This design was run with a modified .lib file in place of the original IHP SG13G2 PDK's. Gate delays, capacitances and power were changed (see the excerpt below), so these are not the results of the original IHP SG13G2. The PDK's .lef, .gds and wire RC files are unchanged.

## config.mk

```make
export PLATFORM = ihp-sg13g2
export DESIGN_NAME = reg_mux_nto1
export DESIGN_NICKNAME = d
export VERILOG_FILES = /design/src/rtl/reg_mux_nto1.sv
export SDC_FILE = /design/constraint.sdc
export NUM_CORES = 1
export LEC_CHECK = 0
export BUFFER_PORTS_ARGS = -buffer_cell sg13g2_buf_4
export CAP_MARGIN = 20
export CORE_AREA = 22 22 115 140
export DETAILED_ROUTE_END_ITERATION = 12
export DIE_AREA = 0 0 137 162
export LIB_FILES = /design/modified/sg13g2_stdcell_typ_1p20V_25C.lib
export PLACE_DENSITY = 0.72
export SYNTH_ARGS = -nofsm -noshare
export SYNTH_HDL_FRONTEND = slang
export SYNTH_SLANG_ARGS = --single-unit
```

## constraint.sdc

```tcl
create_clock -name Clk -period 1.3 [get_ports Clk]
set_clock_uncertainty 0.2 [all_clocks]
set_input_delay 0.195 -clock Clk [delete_from_list [all_inputs] [get_ports Clk]]
set_output_delay 0.195 -clock Clk [all_outputs]
set_load 0.05 [all_outputs]
```

## src/rtl/reg_mux_nto1.sv

```systemverilog
// Registered N-to-1 operand-select mux with a valid/ready pipeline register.
// Out-of-range selects re-issue the last good word and are counted.
`timescale 1ns/1ps

module reg_mux_nto1 #(
  parameter int WIDTH = 32,
  parameter int N_IN  = 3,
  parameter int SEL_W = 2
) (
  input  logic                  Clk,
  input  logic                  Rst,
  input  logic [N_IN*WIDTH-1:0] in_bus,
  input  logic [SEL_W-1:0]      sel,
  input  logic                  in_valid,
  output logic                  in_ready,
  input  logic                  flush,
  output logic [WIDTH-1:0]      out,
  output logic                  out_valid,
  input  logic                  out_ready,
  output logic                  sel_err,
  output logic [7:0]            err_cnt
);

  logic [WIDTH-1:0] r_out;
  logic [WIDTH-1:0] r_last_good;
  logic             r_out_valid;
  logic             r_sel_err;
  logic [7:0]       r_err_cnt;

  logic [WIDTH-1:0] w_sel_word;
  logic             w_sel_ok;
  logic             w_accept;

  // NOTE: both outputs get a value before the loop so no path leaves them
  // unassigned; otherwise synthesis would infer a latch to hold them.
  always_comb begin
    w_sel_word = '0;
    w_sel_ok   = 1'b0;
    for (int k = 0; k < N_IN; k++) begin
      if (sel == SEL_W'(k)) begin
        w_sel_word = in_bus[k*WIDTH +: WIDTH];
        w_sel_ok   = 1'b1;
      end
    end
  end

  // in_ready depends only on registered state and the downstream/flush inputs.
  assign in_ready = !flush && (!r_out_valid || out_ready);
  assign w_accept = in_valid && in_ready;

  // NOTE: sequential state uses non-blocking assignments so every register
  // samples the pre-edge values, independent of statement order.
  always_ff @(posedge Clk or posedge Rst) begin
    if (Rst) begin
      r_out       <= '0;
      r_last_good <= '0;
      r_out_valid <= 1'b0;
      r_sel_err   <= 1'b0;
      r_err_cnt   <= 8'd0;
    end else begin
      r_sel_err <= 1'b0;
      if (flush) begin
        r_out_valid <= 1'b0;
      end else if (w_accept) begin
        r_out_valid <= 1'b1;
        if (w_sel_ok) begin
          r_out       <= w_sel_word;
          r_last_good <= w_sel_word;
        end else begin
          r_out     <= r_last_good;
          r_sel_err <= 1'b1;
          if (r_err_cnt != 8'hFF) begin
            r_err_cnt <= r_err_cnt + 8'd1;
          end
        end
      end else if (r_out_valid && out_ready) begin
        r_out_valid <= 1'b0;
      end
    end
  end

  assign out       = r_out;
  assign out_valid = r_out_valid;
  assign sel_err   = r_sel_err;
  assign err_cnt   = r_err_cnt;

endmodule

```

## ihp-sg13g2_excerpts/config.mk

```make
# Some lines of ihp-sg13g2/config.mk
# A value set with ?= is a default, which the design's own settings replace.
export DONT_USE_CELLS += \
sg13g2_lgcp_1 \
sg13g2_sighold \
sg13g2_slgcp_1 \
sg13g2_dfrbp_2
export IO_PLACER_V ?= Metal2
export IO_PLACER_H ?= Metal3
export MIN_ROUTING_LAYER    ?= Metal2
export MAX_ROUTING_LAYER    ?= Metal5
```

## ihp-sg13g2_excerpts/tech.lef

```lef
# Some lines of ihp-sg13g2/lef/sg13g2_tech.lef
LAYER Metal2
  TYPE ROUTING ;
  DIRECTION VERTICAL ;
  PITCH 0.48 ;
  WIDTH 0.20 ;
END Metal2
LAYER Metal3
  TYPE ROUTING ;
  DIRECTION HORIZONTAL ;
  PITCH 0.42 ;
  WIDTH 0.20 ;
END Metal3
LAYER Metal4
  TYPE ROUTING ;
  DIRECTION VERTICAL ;
  PITCH 0.48 ;
  WIDTH 0.20 ;
END Metal4
LAYER Metal5
  TYPE ROUTING ;
  DIRECTION HORIZONTAL ;
  PITCH 0.42 ;
  WIDTH 0.20 ;
END Metal5
# Some lines of ihp-sg13g2/lef/sg13g2_stdcell.lef
SITE CoreSite
  CLASS CORE ;
  SIZE 0.48 BY 3.78 ;
END CoreSite
```

## ihp-sg13g2_excerpts/setRC.tcl

```tcl
# Some lines of ihp-sg13g2/setRC.tcl
# kohm/um and pF/um, for estimates until the routed wires are extracted.
set_layer_rc -layer Metal2 -resistance 2.53519E-03 -capacitance 1.69121E-04
set_layer_rc -layer Metal3 -resistance 1.54329E-03 -capacitance 1.82832E-04
set_layer_rc -layer Metal4 -resistance 6.31424E-04 -capacitance 1.66454E-04
set_layer_rc -layer Metal5 -resistance 6.84051E-04 -capacitance 8.57431E-05
set_wire_rc -signal -resistance 2.07259E-03 -capacitance 1.73072E-04
set_wire_rc -clock -resistance 2.48603E-03 -capacitance 1.44812E-04
```

## ihp-sg13g2_excerpts/modified/cells.lib

```liberty
/* modified .lib (not the original values) */
/* An excerpt, not the whole library; the values are the modified ones that the flow read. Cells:
   for some kinds of gate, the type with the most total area after synthesis. Some cells of the
   worst setup path after layout are included. Delay tables are given for some arcs of that path,
   cut to the rows and columns near its slews and loads. The other tables are samples, cut to their
   first index points. Everything else is left out. */
/* /design/modified/sg13g2_stdcell_typ_1p20V_25C.lib (modified) */
library (sg13g2_stdcell_typ_1p20V_25C) {
  delay_model : table_lookup;
  capacitive_load_unit (1,pf);
  leakage_power_unit : "1pW";
  time_unit : "1ns";
  voltage_unit : "1V";
  input_threshold_pct_fall : 50;
  input_threshold_pct_rise : 50;
  nom_voltage : 1.2;
  output_threshold_pct_fall : 50;
  output_threshold_pct_rise : 50;
  slew_lower_threshold_pct_fall : 20;
  slew_lower_threshold_pct_rise : 20;
  slew_upper_threshold_pct_fall : 80;
  slew_upper_threshold_pct_rise : 80;
  power_lut_template (POWER_7x7ds1) {
    variable_1 : input_transition_time;
    variable_2 : total_output_net_capacitance;
  }
  lu_table_template (TIMING_DELAY_7x7ds1) {
    variable_1 : input_net_transition;
    variable_2 : total_output_net_capacitance;
  }
  power_lut_template (passive_POWER_7x1ds1) {
    variable_1 : input_transition_time;
  }
  cell (sg13g2_a22oi_1) {
    area : 10.8486;
    cell_leakage_power : 129.144;
    pin (Y) {
      direction : "output";
      function : "!((A1*A2)+(B1*B2))";
      timing () {
        related_pin : "A1";
        timing_sense : negative_unate;
        timing_type : combinational;
        cell_rise (TIMING_DELAY_7x7ds1) {
          index_1 ("0.0186, 0.0966");
          index_2 ("0.001, 0.0234");
          values ( \
            "0.0529938, 0.181839", \
            "0.0803874, 0.214479" \
          );
        }
      }
      internal_power () {
        related_pin : "B2";
        rise_power (POWER_7x7ds1) {
          index_1 ("0.0186, 0.0966, 0.174");
          index_2 ("0.001, 0.0234");
          values ( \
            "0.00312684, 0.0034221", \
            "0.00280686, 0.00314887", \
            "0.00287018, 0.00312542" \
          );
        }
      }
    }
    pin (A1) {
      direction : "input";
      capacitance : 0.00360019;
      rise_capacitance : 0.00357346;
      fall_capacitance : 0.00362691;
    }
    pin (A2) {
      direction : "input";
      capacitance : 0.003591;
      rise_capacitance : 0.00365059;
      fall_capacitance : 0.00353142;
    }
    pin (B1) {
      direction : "input";
      capacitance : 0.00352393;
      rise_capacitance : 0.00368306;
      fall_capacitance : 0.00336481;
    }
    pin (B2) {
      direction : "input";
      capacitance : 0.00349785;
      rise_capacitance : 0.0035714;
      fall_capacitance : 0.00342432;
    }
  }
  cell (sg13g2_and3_1) {
    area : 12.7008;
    cell_leakage_power : 93.8637;
    pin (X) {
      direction : "output";
      function : "(A*B*C)";
      timing () {
        related_pin : "A";
        timing_sense : positive_unate;
        timing_type : combinational;
        cell_rise (TIMING_DELAY_7x7ds1) {
          index_1 ("0.0186, 0.0966, 0.174");
          index_2 ("0.001, 0.0234, 0.039");
          values ( \
            "0.0755163, 0.139027, 0.175956", \
            "0.102228, 0.166167, 0.203338", \
            "0.121673, 0.186902, 0.224091" \
          );
        }
      }
    }
    pin (A) {
      direction : "input";
      capacitance : 0.00304286;
      rise_capacitance : 0.00303432;
      fall_capacitance : 0.0030514;
    }
    pin (B) {
      direction : "input";
      capacitance : 0.00301729;
      rise_capacitance : 0.00306784;
      fall_capacitance : 0.00296675;
    }
    pin (C) {
      direction : "input";
      capacitance : 0.00302698;
      rise_capacitance : 0.00309193;
      fall_capacitance : 0.00296202;
    }
  }
  cell (sg13g2_buf_4) {
    area : 14.5152;
    cell_leakage_power : 300.245;
    pin (X) {
      direction : "output";
      function : "A";
      timing () {
        related_pin : "A";
        timing_sense : positive_unate;
        timing_type : combinational;
        cell_fall (TIMING_DELAY_7x7ds1) {
          index_1 ("0.0186, 0.0966");
          index_2 ("0.001, 0.0936");
          values ( \
            "0.0649424, 0.131712", \
            "0.103839, 0.171657" \
          );
        }
      }
    }
    pin (A) {
      direction : "input";
      capacitance : 0.00462769;
      rise_capacitance : 0.004824;
      fall_capacitance : 0.00443139;
    }
  }
  cell (sg13g2_dfrbpq_1) {
    area : 48.9888;
    cell_leakage_power : 306.31;
    pin (Q) {
      direction : "output";
      function : "IQ";
      timing () {
        related_pin : "CLK";
        timing_sense : non_unate;
        timing_type : rising_edge;
        cell_rise (TIMING_DELAY_7x7ds1) {
          index_1 ("0.0186, 0.0966");
          index_2 ("0.001, 0.0234, 0.039");
          values ( \
            "0.0922241, 0.130718, 0.156274", \
            "0.114391, 0.153224, 0.178849" \
          );
        }
      }
    }
    pin (CLK) {
      direction : "input";
      capacitance : 0.00304665;
      rise_capacitance : 0.00326629;
      fall_capacitance : 0.0027904;
      internal_power () {
        rise_power (passive_POWER_7x1ds1) {
          index_1 ("0.0186, 0.0966, 0.174");
          values ( \
            "0.0121515, 0.0117266, 0.0117556" \
          );
        }
      }
    }
    pin (D) {
      direction : "input";
      capacitance : 0.00156158;
      rise_capacitance : 0.00155048;
      fall_capacitance : 0.00157269;
    }
    pin (RESET_B) {
      direction : "input";
      capacitance : 0.00559533;
      rise_capacitance : 0.00560625;
      fall_capacitance : 0.00558622;
    }
    ff (IQ,IQN) {
      clear : "RESET_B'";
      clocked_on : "CLK";
      next_state : "D";
    }
  }
  cell (sg13g2_dlygate4sd3_1) {
    area : 16.3296;
    pin (X) {
      direction : "output";
      function : "A";
      timing () {
        related_pin : "A";
        timing_sense : positive_unate;
        timing_type : combinational;
        cell_fall (TIMING_DELAY_7x7ds1) {
          index_1 ("0.0186, 0.0966, 0.174");
          index_2 ("0.001, 0.0234");
          values ( \
            "0.373287, 0.454534", \
            "0.418158, 0.49938", \
            "0.455747, 0.537034" \
          );
        }
      }
    }
    pin (A) {
      direction : "input";
      capacitance : 0.00187719;
      rise_capacitance : 0.00185395;
      fall_capacitance : 0.00190044;
    }
  }
  cell (sg13g2_inv_1) {
    area : 5.4432;
    cell_leakage_power : 60.4831;
    pin (Y) {
      direction : "output";
      function : "!(A)";
      timing () {
        related_pin : "A";
        timing_sense : negative_unate;
        timing_type : combinational;
        cell_rise (TIMING_DELAY_7x7ds1) {
          index_1 ("0.0186, 0.0966");
          index_2 ("0.001, 0.0234");
          values ( \
            "0.0146009, 0.0602768", \
            "0.0282817, 0.0904391" \
          );
        }
      }
    }
    pin (A) {
      direction : "input";
      capacitance : 0.00367034;
      rise_capacitance : 0.00373658;
      fall_capacitance : 0.00360411;
    }
  }
  cell (sg13g2_mux2_1) {
    area : 18.144;
    cell_leakage_power : 256.193;
    pin (X) {
      direction : "output";
      function : "(!S*A0)+(S*A1)";
      timing () {
        related_pin : "A0";
        timing_sense : positive_unate;
        timing_type : combinational;
        cell_rise (TIMING_DELAY_7x7ds1) {
          index_1 ("0.0186, 0.0966");
          index_2 ("0.001, 0.0234, 0.039");
          values ( \
            "0.0567666, 0.107509, 0.139404", \
            "0.0822841, 0.133266, 0.16523" \
          );
        }
      }
      internal_power () {
        related_pin : "S";
        rise_power (POWER_7x7ds1) {
          index_1 ("0.0186, 0.0966, 0.174");
          index_2 ("0.001, 0.0234");
          values ( \
            "0.0116183, 0.0121054", \
            "0.0115014, 0.0119638", \
            "0.0114614, 0.0118333" \
          );
        }
      }
    }
    pin (A0) {
      direction : "input";
      capacitance : 0.00291958;
      rise_capacitance : 0.00296416;
      fall_capacitance : 0.00287498;
    }
    pin (A1) {
      direction : "input";
      capacitance : 0.00302884;
      rise_capacitance : 0.00307325;
      fall_capacitance : 0.00298444;
    }
    pin (S) {
      direction : "input";
      capacitance : 0.00530283;
      rise_capacitance : 0.00535142;
      fall_capacitance : 0.00525423;
    }
  }
  cell (sg13g2_nand2_1) {
    area : 7.2576;
    cell_leakage_power : 95.0574;
    pin (Y) {
      direction : "output";
      function : "!(A*B)";
    }
    pin (A) {
      direction : "input";
      capacitance : 0.00251076;
      rise_capacitance : 0.00254705;
      fall_capacitance : 0.00247447;
    }
    pin (B) {
      direction : "input";
      capacitance : 0.00259096;
      rise_capacitance : 0.00269355;
      fall_capacitance : 0.00248837;
    }
  }
  cell (sg13g2_nand2_2) {
    area : 10.8864;
    pin (Y) {
      direction : "output";
      function : "!(A*B)";
      timing () {
        related_pin : "A";
        timing_sense : negative_unate;
        timing_type : combinational;
        cell_rise (TIMING_DELAY_7x7ds1) {
          index_1 ("0.0186, 0.0966");
          index_2 ("0.001, 0.0468");
          values ( \
            "0.0149247, 0.063286", \
            "0.0284495, 0.094427" \
          );
        }
      }
    }
    pin (A) {
      direction : "input";
      capacitance : 0.00486471;
      rise_capacitance : 0.00494527;
      fall_capacitance : 0.00478416;
    }
    pin (B) {
      direction : "input";
      capacitance : 0.00497042;
      rise_capacitance : 0.00517851;
      fall_capacitance : 0.00476234;
    }
  }
  cell (sg13g2_nand3b_1) {
    area : 12.7008;
    pin (Y) {
      direction : "output";
      function : "!(!A_N*B*C)";
      timing () {
        related_pin : "C";
        timing_sense : negative_unate;
        timing_type : combinational;
        cell_fall (TIMING_DELAY_7x7ds1) {
          index_1 ("0.0186, 0.0966");
          index_2 ("0.001, 0.0234");
          values ( \
            "0.0439713, 0.143307", \
            "0.0622118, 0.165674" \
          );
        }
      }
    }
    pin (A_N) {
      direction : "input";
      capacitance : 0.00193363;
      rise_capacitance : 0.00195969;
      fall_capacitance : 0.00190755;
    }
    pin (B) {
      direction : "input";
      capacitance : 0.00258659;
      rise_capacitance : 0.00267855;
      fall_capacitance : 0.00249462;
    }
    pin (C) {
      direction : "input";
      capacitance : 0.00260116;
      rise_capacitance : 0.0027067;
      fall_capacitance : 0.00249562;
    }
  }
  cell (sg13g2_nor4_2) {
    area : 21.7728;
    cell_leakage_power : 219.489;
    pin (Y) {
      direction : "output";
      function : "!(A+B+C+D)";
      timing () {
        related_pin : "A";
        timing_sense : negative_unate;
        timing_type : combinational;
        cell_rise (TIMING_DELAY_7x7ds1) {
          index_1 ("0.0186, 0.0966");
          index_2 ("0.001, 0.0468");
          values ( \
            "0.0978595, 0.33978", \
            "0.120261, 0.362666" \
          );
        }
      }
    }
    pin (A) {
      direction : "input";
      capacitance : 0.00633477;
      rise_capacitance : 0.00626159;
      fall_capacitance : 0.00640794;
    }
    pin (B) {
      direction : "input";
      capacitance : 0.00628888;
      rise_capacitance : 0.00626979;
      fall_capacitance : 0.00630795;
    }
    pin (C) {
      direction : "input";
      capacitance : 0.00623927;
      rise_capacitance : 0.00627017;
      fall_capacitance : 0.00620837;
    }
    pin (D) {
      direction : "input";
      capacitance : 0.00608737;
      rise_capacitance : 0.00629055;
      fall_capacitance : 0.00588419;
    }
  }
  cell (sg13g2_o21ai_1) {
    area : 9.072;
    cell_leakage_power : 135.505;
    pin (Y) {
      direction : "output";
      function : "!((A1+A2)*B1)";
      timing () {
        related_pin : "A1";
        timing_sense : negative_unate;
        timing_type : combinational;
        cell_rise (TIMING_DELAY_7x7ds1) {
          index_1 ("0.0186, 0.0966, 0.174");
          index_2 ("0.001, 0.0234, 0.039");
          values ( \
            "0.0661731, 0.221391, 0.327674", \
            "0.0943948, 0.253472, 0.360035", \
            "0.112745, 0.280927, 0.387881" \
          );
        }
      }
    }
    pin (A1) {
      direction : "input";
      capacitance : 0.00414701;
      rise_capacitance : 0.00426094;
      fall_capacitance : 0.00403307;
    }
    pin (A2) {
      direction : "input";
      capacitance : 0.00410894;
      rise_capacitance : 0.00433887;
      fall_capacitance : 0.003879;
    }
    pin (B1) {
      direction : "input";
      capacitance : 0.00394784;
      rise_capacitance : 0.00405853;
      fall_capacitance : 0.00383716;
    }
  }
  cell (sg13g2_or2_1) {
    area : 9.072;
    cell_leakage_power : 74.6817;
    pin (X) {
      direction : "output";
      function : "(A+B)";
      timing () {
        related_pin : "A";
        timing_sense : positive_unate;
        timing_type : combinational;
        cell_rise (TIMING_DELAY_7x7ds1) {
          index_1 ("0.0186, 0.0966, 0.174");
          index_2 ("0.001, 0.0234, 0.039");
          values ( \
            "0.0546757, 0.118671, 0.160801", \
            "0.0907245, 0.155227, 0.197409", \
            "0.113972, 0.179318, 0.22146" \
          );
        }
      }
    }
    pin (A) {
      direction : "input";
      capacitance : 0.00251812;
      rise_capacitance : 0.00250849;
      fall_capacitance : 0.00252775;
    }
    pin (B) {
      direction : "input";
      capacitance : 0.00234306;
      rise_capacitance : 0.00239594;
      fall_capacitance : 0.00229018;
    }
  }
  cell (sg13g2_xnor2_1) {
    area : 14.5152;
    cell_leakage_power : 222.034;
    pin (Y) {
      direction : "output";
      function : "!(A^B)";
      timing () {
        related_pin : "A";
        timing_sense : non_unate;
        timing_type : combinational;
        cell_rise (TIMING_DELAY_7x7ds1) {
          index_1 ("0.0186, 0.0966, 0.174");
          index_2 ("0.001, 0.0234");
          values ( \
            "0.0456927, 0.156589", \
            "0.0688278, 0.18361", \
            "0.0831996, 0.206948" \
          );
        }
      }
    }
    pin (A) {
      direction : "input";
      capacitance : 0.00550935;
      rise_capacitance : 0.00554188;
      fall_capacitance : 0.00547683;
    }
    pin (B) {
      direction : "input";
      capacitance : 0.00498654;
      rise_capacitance : 0.00500742;
      fall_capacitance : 0.00496567;
    }
  }
}
```

(results with the modified .lib)
Yosys cells after proc, flatten, opt, wreduce, memory -nomap -nowiden
Cells that the tools add are included.
{"block": "op_classes", "bitwise_logic": 2, "eq_ne": 3, "addsub": 1, "n_reduce_logical": 10, "mux": 12}
{"cell": "$mux W32", "count": 3}
{"cell": "$mux W1", "count": 9}
{"cell": "$add A8 B1 Y8 const B", "count": 1}
{"cell": "$ne A8 B8 Y1 const B", "count": 1}
{"cell": "$reduce_and A4 Y1", "count": 1}
{"cell": "$logic_and A1 B1 Y1", "count": 3}
{"cell": "$reduce_and A3 Y1", "count": 1}
{"cell": "$reduce_bool A3 Y1", "count": 1}
{"cell": "$eq A2 B1 Y1 const B", "count": 1}
{"cell": "$eq A2 B2 Y1 const B", "count": 1}
{"cell": "$logic_not A1 Y1", "count": 2}
{"cell": "$logic_not A2 Y1", "count": 1}
{"cell": "$not A1 Y1", "count": 2}
{"cell": "$logic_or A1 B1 Y1", "count": 1}
{"block": "word_totals", "output_inout_bits": 43, "reg_bits": 42, "in_bits": 103}

Depth between registers and ports, before layout
{"block": "logic_depth", "word_depth": 7, "depth_mapped": 7, "depth_no_buf": 4}

Least setup slack after synthesis
OpenSTA, ideal clock, no wires.
{"block": "synth_timing", "path_kind": "register to output", "startpoint": "reg r_out_valid (netlist: out_valid)", "endpoint": "out in_ready", "path_stages_with_launch": 3, "path_slack_ns": 0.334, "t_arrival_ns": 0.571, "path_buffers": 0, "cell_sequence": "dfrbpq_1 nor2b_1 nor2_1"}
{"block": "synth_between", "elab_chain_cells": 3}
{"item": "start: declaration", "line": "26", "rtl": "logic r_out_valid;"}
{"item": "start signal: assignment", "line": "57", "rtl": "r_out_valid <= 1'b0;"}
{"item": "start signal: assignment", "line": "63", "rtl": "r_out_valid <= 1'b0;"}
{"item": "start signal: assignment", "line": "65", "rtl": "r_out_valid <= 1'b1;"}
{"item": "$logic_not A1 Y1", "line": "48", "rtl": "assign in_ready = !flush && (!r_out_valid || out_ready);"}
{"item": "$logic_or A1 B1 Y1", "line": "48"}
{"item": "$logic_and A1 B1 Y1", "line": "48"}
{"item": "end: declaration", "line": "15", "rtl": "output logic in_ready,"}
No other way between the ends.

Worst setup path after layout
{"block": "layout_timing", "startpoint": "in sel[1]", "endpoint": "reg r_last_good[2]"}
{"block": "layout_between", "elab_chain_cells": 5}
{"item": "start: declaration", "line": "13", "rtl": "input logic [SEL_W-1:0] sel,"}
{"item": "$logic_not A2 Y1", "line": "40", "rtl": "if (sel == SEL_W'(k)) begin"}
{"item": "$mux W1 (3 in series)", "line": "40"}
{"item": "$reduce_and A3 Y1 (no source line)"}
{"item": "end signal: assignment", "line": "68", "rtl": "r_last_good <= w_sel_word;"}
{"item": "end: declaration", "line": "25", "rtl": "logic [WIDTH-1:0] r_last_good;"}
Several ways; a longest one is shown, not always the timed one.
A chain may end at the register's enable or synchronous reset.

Use of the excerpt's cells after synthesis
{"lib_cell": "dfrbpq_1", "count": 42, "total_area_um2": 2057.5}
{"lib_cell": "mux2_1", "count": 35, "total_area_um2": 635.0}
{"lib_cell": "a22oi_1", "count": 32, "total_area_um2": 347.2}
{"lib_cell": "o21ai_1", "count": 32, "total_area_um2": 290.3}
{"lib_cell": "nand2_1", "count": 35, "total_area_um2": 254.0}
{"lib_cell": "buf_4", "count": 8, "total_area_um2": 116.1}
{"lib_cell": "nor4_2", "count": 1, "total_area_um2": 21.8}
{"lib_cell": "inv_1", "count": 3, "total_area_um2": 16.3}
{"lib_cell": "xnor2_1", "count": 1, "total_area_um2": 14.5}
{"lib_cell": "and3_1", "count": 1, "total_area_um2": 12.7}
{"lib_cell": "nand3b_1", "count": 1, "total_area_um2": 12.7}
{"lib_cell": "nand2_2", "count": 1, "total_area_um2": 10.9}
{"lib_cell": "or2_1", "count": 1, "total_area_um2": 9.1}
{"lib_cell": "types not in the excerpt (12)", "count": 31, "total_area_um2": 346.6}
{"lib_cell": "all cells", "count": 224, "total_area_um2": 4144.7}

Worst setup path after layout, arc by arc
Extracted parasitics: loads include the wires, and delays are computed at the effective capacitance, not at the whole load.
{"block": "layout_launch", "path_kind": "input to register", "input_arrival_ns": 0.1950}
{"lib_cell": "buf_4", "pins": "A->X", "edges": "fall->fall", "input_wire_delay_ns": 0.0001, "input_slew_ns": 0.0002, "output_load_pF": 0.0096, "cell_delay_ns": 0.0619, "out_arrival_ns": 0.2570}
{"lib_cell": "dlygate4sd3_1", "pins": "A->X", "edges": "fall->fall", "input_wire_delay_ns": 0.0001, "input_slew_ns": 0.0226, "output_load_pF": 0.0074, "cell_delay_ns": 0.3986, "out_arrival_ns": 0.6558}
{"lib_cell": "nand2_2", "pins": "A->Y", "edges": "fall->rise", "input_wire_delay_ns": 0.0001, "input_slew_ns": 0.0510, "output_load_pF": 0.0184, "cell_delay_ns": 0.0416, "out_arrival_ns": 0.6975}
{"lib_cell": "nand3b_1", "pins": "C->Y", "edges": "rise->fall", "input_wire_delay_ns": 0.0002, "input_slew_ns": 0.0421, "output_load_pF": 0.0193, "cell_delay_ns": 0.1315, "out_arrival_ns": 0.8292}
{"lib_cell": "buf_1", "pins": "A->X", "edges": "fall->fall", "input_wire_delay_ns": 0.0002, "input_slew_ns": 0.1314, "output_load_pF": 0.0139, "cell_delay_ns": 0.1324, "out_arrival_ns": 0.9618}
{"lib_cell": "buf_1", "pins": "A->X", "edges": "fall->fall", "input_wire_delay_ns": 0.0002, "input_slew_ns": 0.0558, "output_load_pF": 0.0271, "cell_delay_ns": 0.1376, "out_arrival_ns": 1.0996}
{"lib_cell": "o21ai_1", "pins": "A1->Y", "edges": "fall->rise", "input_wire_delay_ns": 0.0002, "input_slew_ns": 0.0936, "output_load_pF": 0.0035, "cell_delay_ns": 0.1109, "out_arrival_ns": 1.2106}
{"block": "layout_capture", "t_arrival_ns": 1.2106, "required_time_ns": 1.2766, "path_slack_ns": 0.0659}

(results with the modified .lib)
==> impl_metrics.toml <==
[route]
drc = 0
dr.pass1.iters = 4
viasPerCell = 5.39
vias = 2512
ant_nets = 0
wl_um = 13300
wl_per_cell_um = 28.5
dr.first_iter.drc_count = 76

[sta]
slew-limit-headroom = 0.895
period_needed_ns = 1.23
hold_ws_ns = -0.00951
drv_slew = 0
rsz0062_at_grt = "false"
tightest_slew_ns = 0.264
hold_viol = 2
fin_crit_sh = 0.949
fin_setup_tns_ns = 0
setup_violations = 0
timing.fmax_ghz = 0.810
fanout_violations = 0

[floorplanning]
dieArea_sq_um = 22200
die_x_um = 137
ios = 146
coreArea_sq_um = 10900
rows = 31
die_height_um = 162
taps = 0
start_util = 0.382

[clock_network]
clk_root_buffer_cell = "buf_4"
clkSinkCount = 42
htreeDepth = 3
clk_latency_ns = 0.25
cts_hold_buf = 63
cts_buffer_depth = 2
cts_tree = "done"
numCtsBuffers = 9
path_clk_slew_ns = 0.05

[critical_path]
cp-start-kind = "input port"
crit_path_max_fanout = 6
crit_type = "input port to flop"
end_kind = "flop"
required_ns = 1.28
arrival_ns = 1.21

[place]
place_congestion = 0.587
numPortBuffers = 145
hpwl_um = 10200

[run_status]
violations = "negative hold slack"
status = "finished, violations left"

[synth]
syn_area_sq_um = 4150
synthCells = 224
yosys.area.top_type = "dfrbpq_1"
seq_area_frac_synth = 0.496
synth_ff_type = "dfrbpq_1"
synth_area_leaders = "dfrbpq_1 (50%), mux2_1 (15%), a22oi_1 (8.4%), o21ai_1 (7.0%), nand2_1 (6.1%)"
ys_warn_count = 1
syn_avg_cell_area_sq_um = 18.5
syn_nets = 327
ys_ff_latch = 42
synth_top_area_share = 0.496
synth_cell_types = 25

[flow_run]
maxCapViolCount = 0

[final_layout]
fin_nets = 565
final_core_util = 0.696
num_antenna_cells = 0
area_growth_pct = 82.3
drive_gt1_frac = 0.378

[global_route]
first_global_vias = 2691
grt.overflow.total = 0
antenna_found_initial = 0
grt_max_degree = 9
grt_pass1_wl_um = 20200
grtUsageTotal = 0.0848

[pwr]
pwr_density_cell_nw_per_um2 = 587
p_leak_nw = 210
peakVddDrop_uv = 5380

[min_path]
hp-class = "input port to flop"
cell usage in the layout (no fill, tap or decap):
cell type	instances
buf_4	157
nor2_2	1
nand2_2	1
mux2_1	35
and3_1	1
nor3_2	1
buf_8	3
nor2_1	2
buf_1	24
nor4_2	1
buf_2	12
or2_1	1
dfrbpq_1	42
a22oi_1	32
nand4_1	4
nand2_1	35
inv_1	3
nor2b_1	2
nand2b_1	4
nand3b_1	1
xnor2_1	1
o21ai_1	32
nand3_1	2
dlygate4sd3_1	63
a21oi_1	5
and2_1	1
worst max-delay path: stages:
cell and delay [ns]:
buf_4 0.06, dlygate4sd3_1 0.40, nand2_2 0.04, nand3b_1 0.13
buf_1 0.13, buf_1 0.14, o21ai_1 0.11
what timing repair did:
action | in CTS | in global routing
gates resized for setup | 0 | 1
setup buffers | 0 | 0
endpoints found under the setup margin | 0 | 1
endpoints found under the hold margin | 38 | 1
flip-flops by register name (all words and copies together) (netlist names):
name	count
err_cnt	8
r_last_good	32
sel_err	1
out_valid	1
kinds of logic after synthesis:
family | Yosys count | synth area share
xor gates and xnor gates | 1 | 0.00350
and+or+nand+nor | 57 | 0.118
DFF | 42 | 0.496
AOI/OAI and AO/OA | 69 | 0.165
buffers and inverters | 20 | 0.0644
muxes | 35 | 0.153
routing by layer:
layer / track usage / vias to the layer above / wire length (um)
Metal3: 0.115 / 47 / 5160
Metal1: - / 1333 / -
Metal5: 0 / - / 0
Metal4: 0 / 0 / 394
Metal2: 0.242 / 1132 / 7740
per-stage QoR:
stage / instance area (sq um) / setup WS, ns / instances / total power [mW]
floorplan: 4150 / 0.257 / 224 / 2.97
global placement: 6340 / 0.0983 / 388 / 3.52
detailed placement: 6340 / 0.0685 / 388 / 3.53
CTS: 7560 / 0.0478 / 466 / 4.45
global route: 7560 / 0.0349 / 466 / 4.60
finish: 7560 / 0.0659 / 466 / 4.44
power by group:
group | internal (mW) | switching (mW)
logic | 0.773 | 0.660
registers | 2.21 | 0.0953
clock network | 0.369 | 0.325
total | 3.36 | 1.08
cell type report:
type	count	area, sq um
timing repair buffer	244	3480
fill	493	3300
sequential	42	2060
multi-input combinational	162	1820
clock buffer	15	185
inverter	3	16.3
final timing paths:
path	startpoint	end	slack, ns	cells after the start
setup / recovery	sel[1]	r_last_good[2]$_DFFE_PP0P_	0.07	7
hold / removal	sel[0]	sel_err$_DFF_PP0_	-0.01	3
setup reg to reg	out_valid$_DFFE_PP0P_	out_valid$_DFFE_PP0P_	0.34	3
hold reg to reg	r_last_good[15]$_DFFE_PP0P_	r_last_good[15]$_DFFE_PP0P_	0	2
max in group asynchronous	Rst	r_last_good[6]$_DFFE_PP0P_	0.19	4
min in group asynchronous	Rst	out_valid$_DFFE_PP0P_	0.40	3
cells in the mapped netlist (2+ instances only):
cell,number
buf_8,4
nand2_1,35
a22oi_1,32
nand4_1,4
nor2b_1,2
a21oi_1,5
o21ai_1,32
mux2_1,35
dfrbpq_1,42
nand2b_1,4
nor2_1,2
buf_4,8
nand3_1,2
buf_1,3
inv_1,3
buf_2,2
Note: power is estimated with default switching activity, not from simulation.
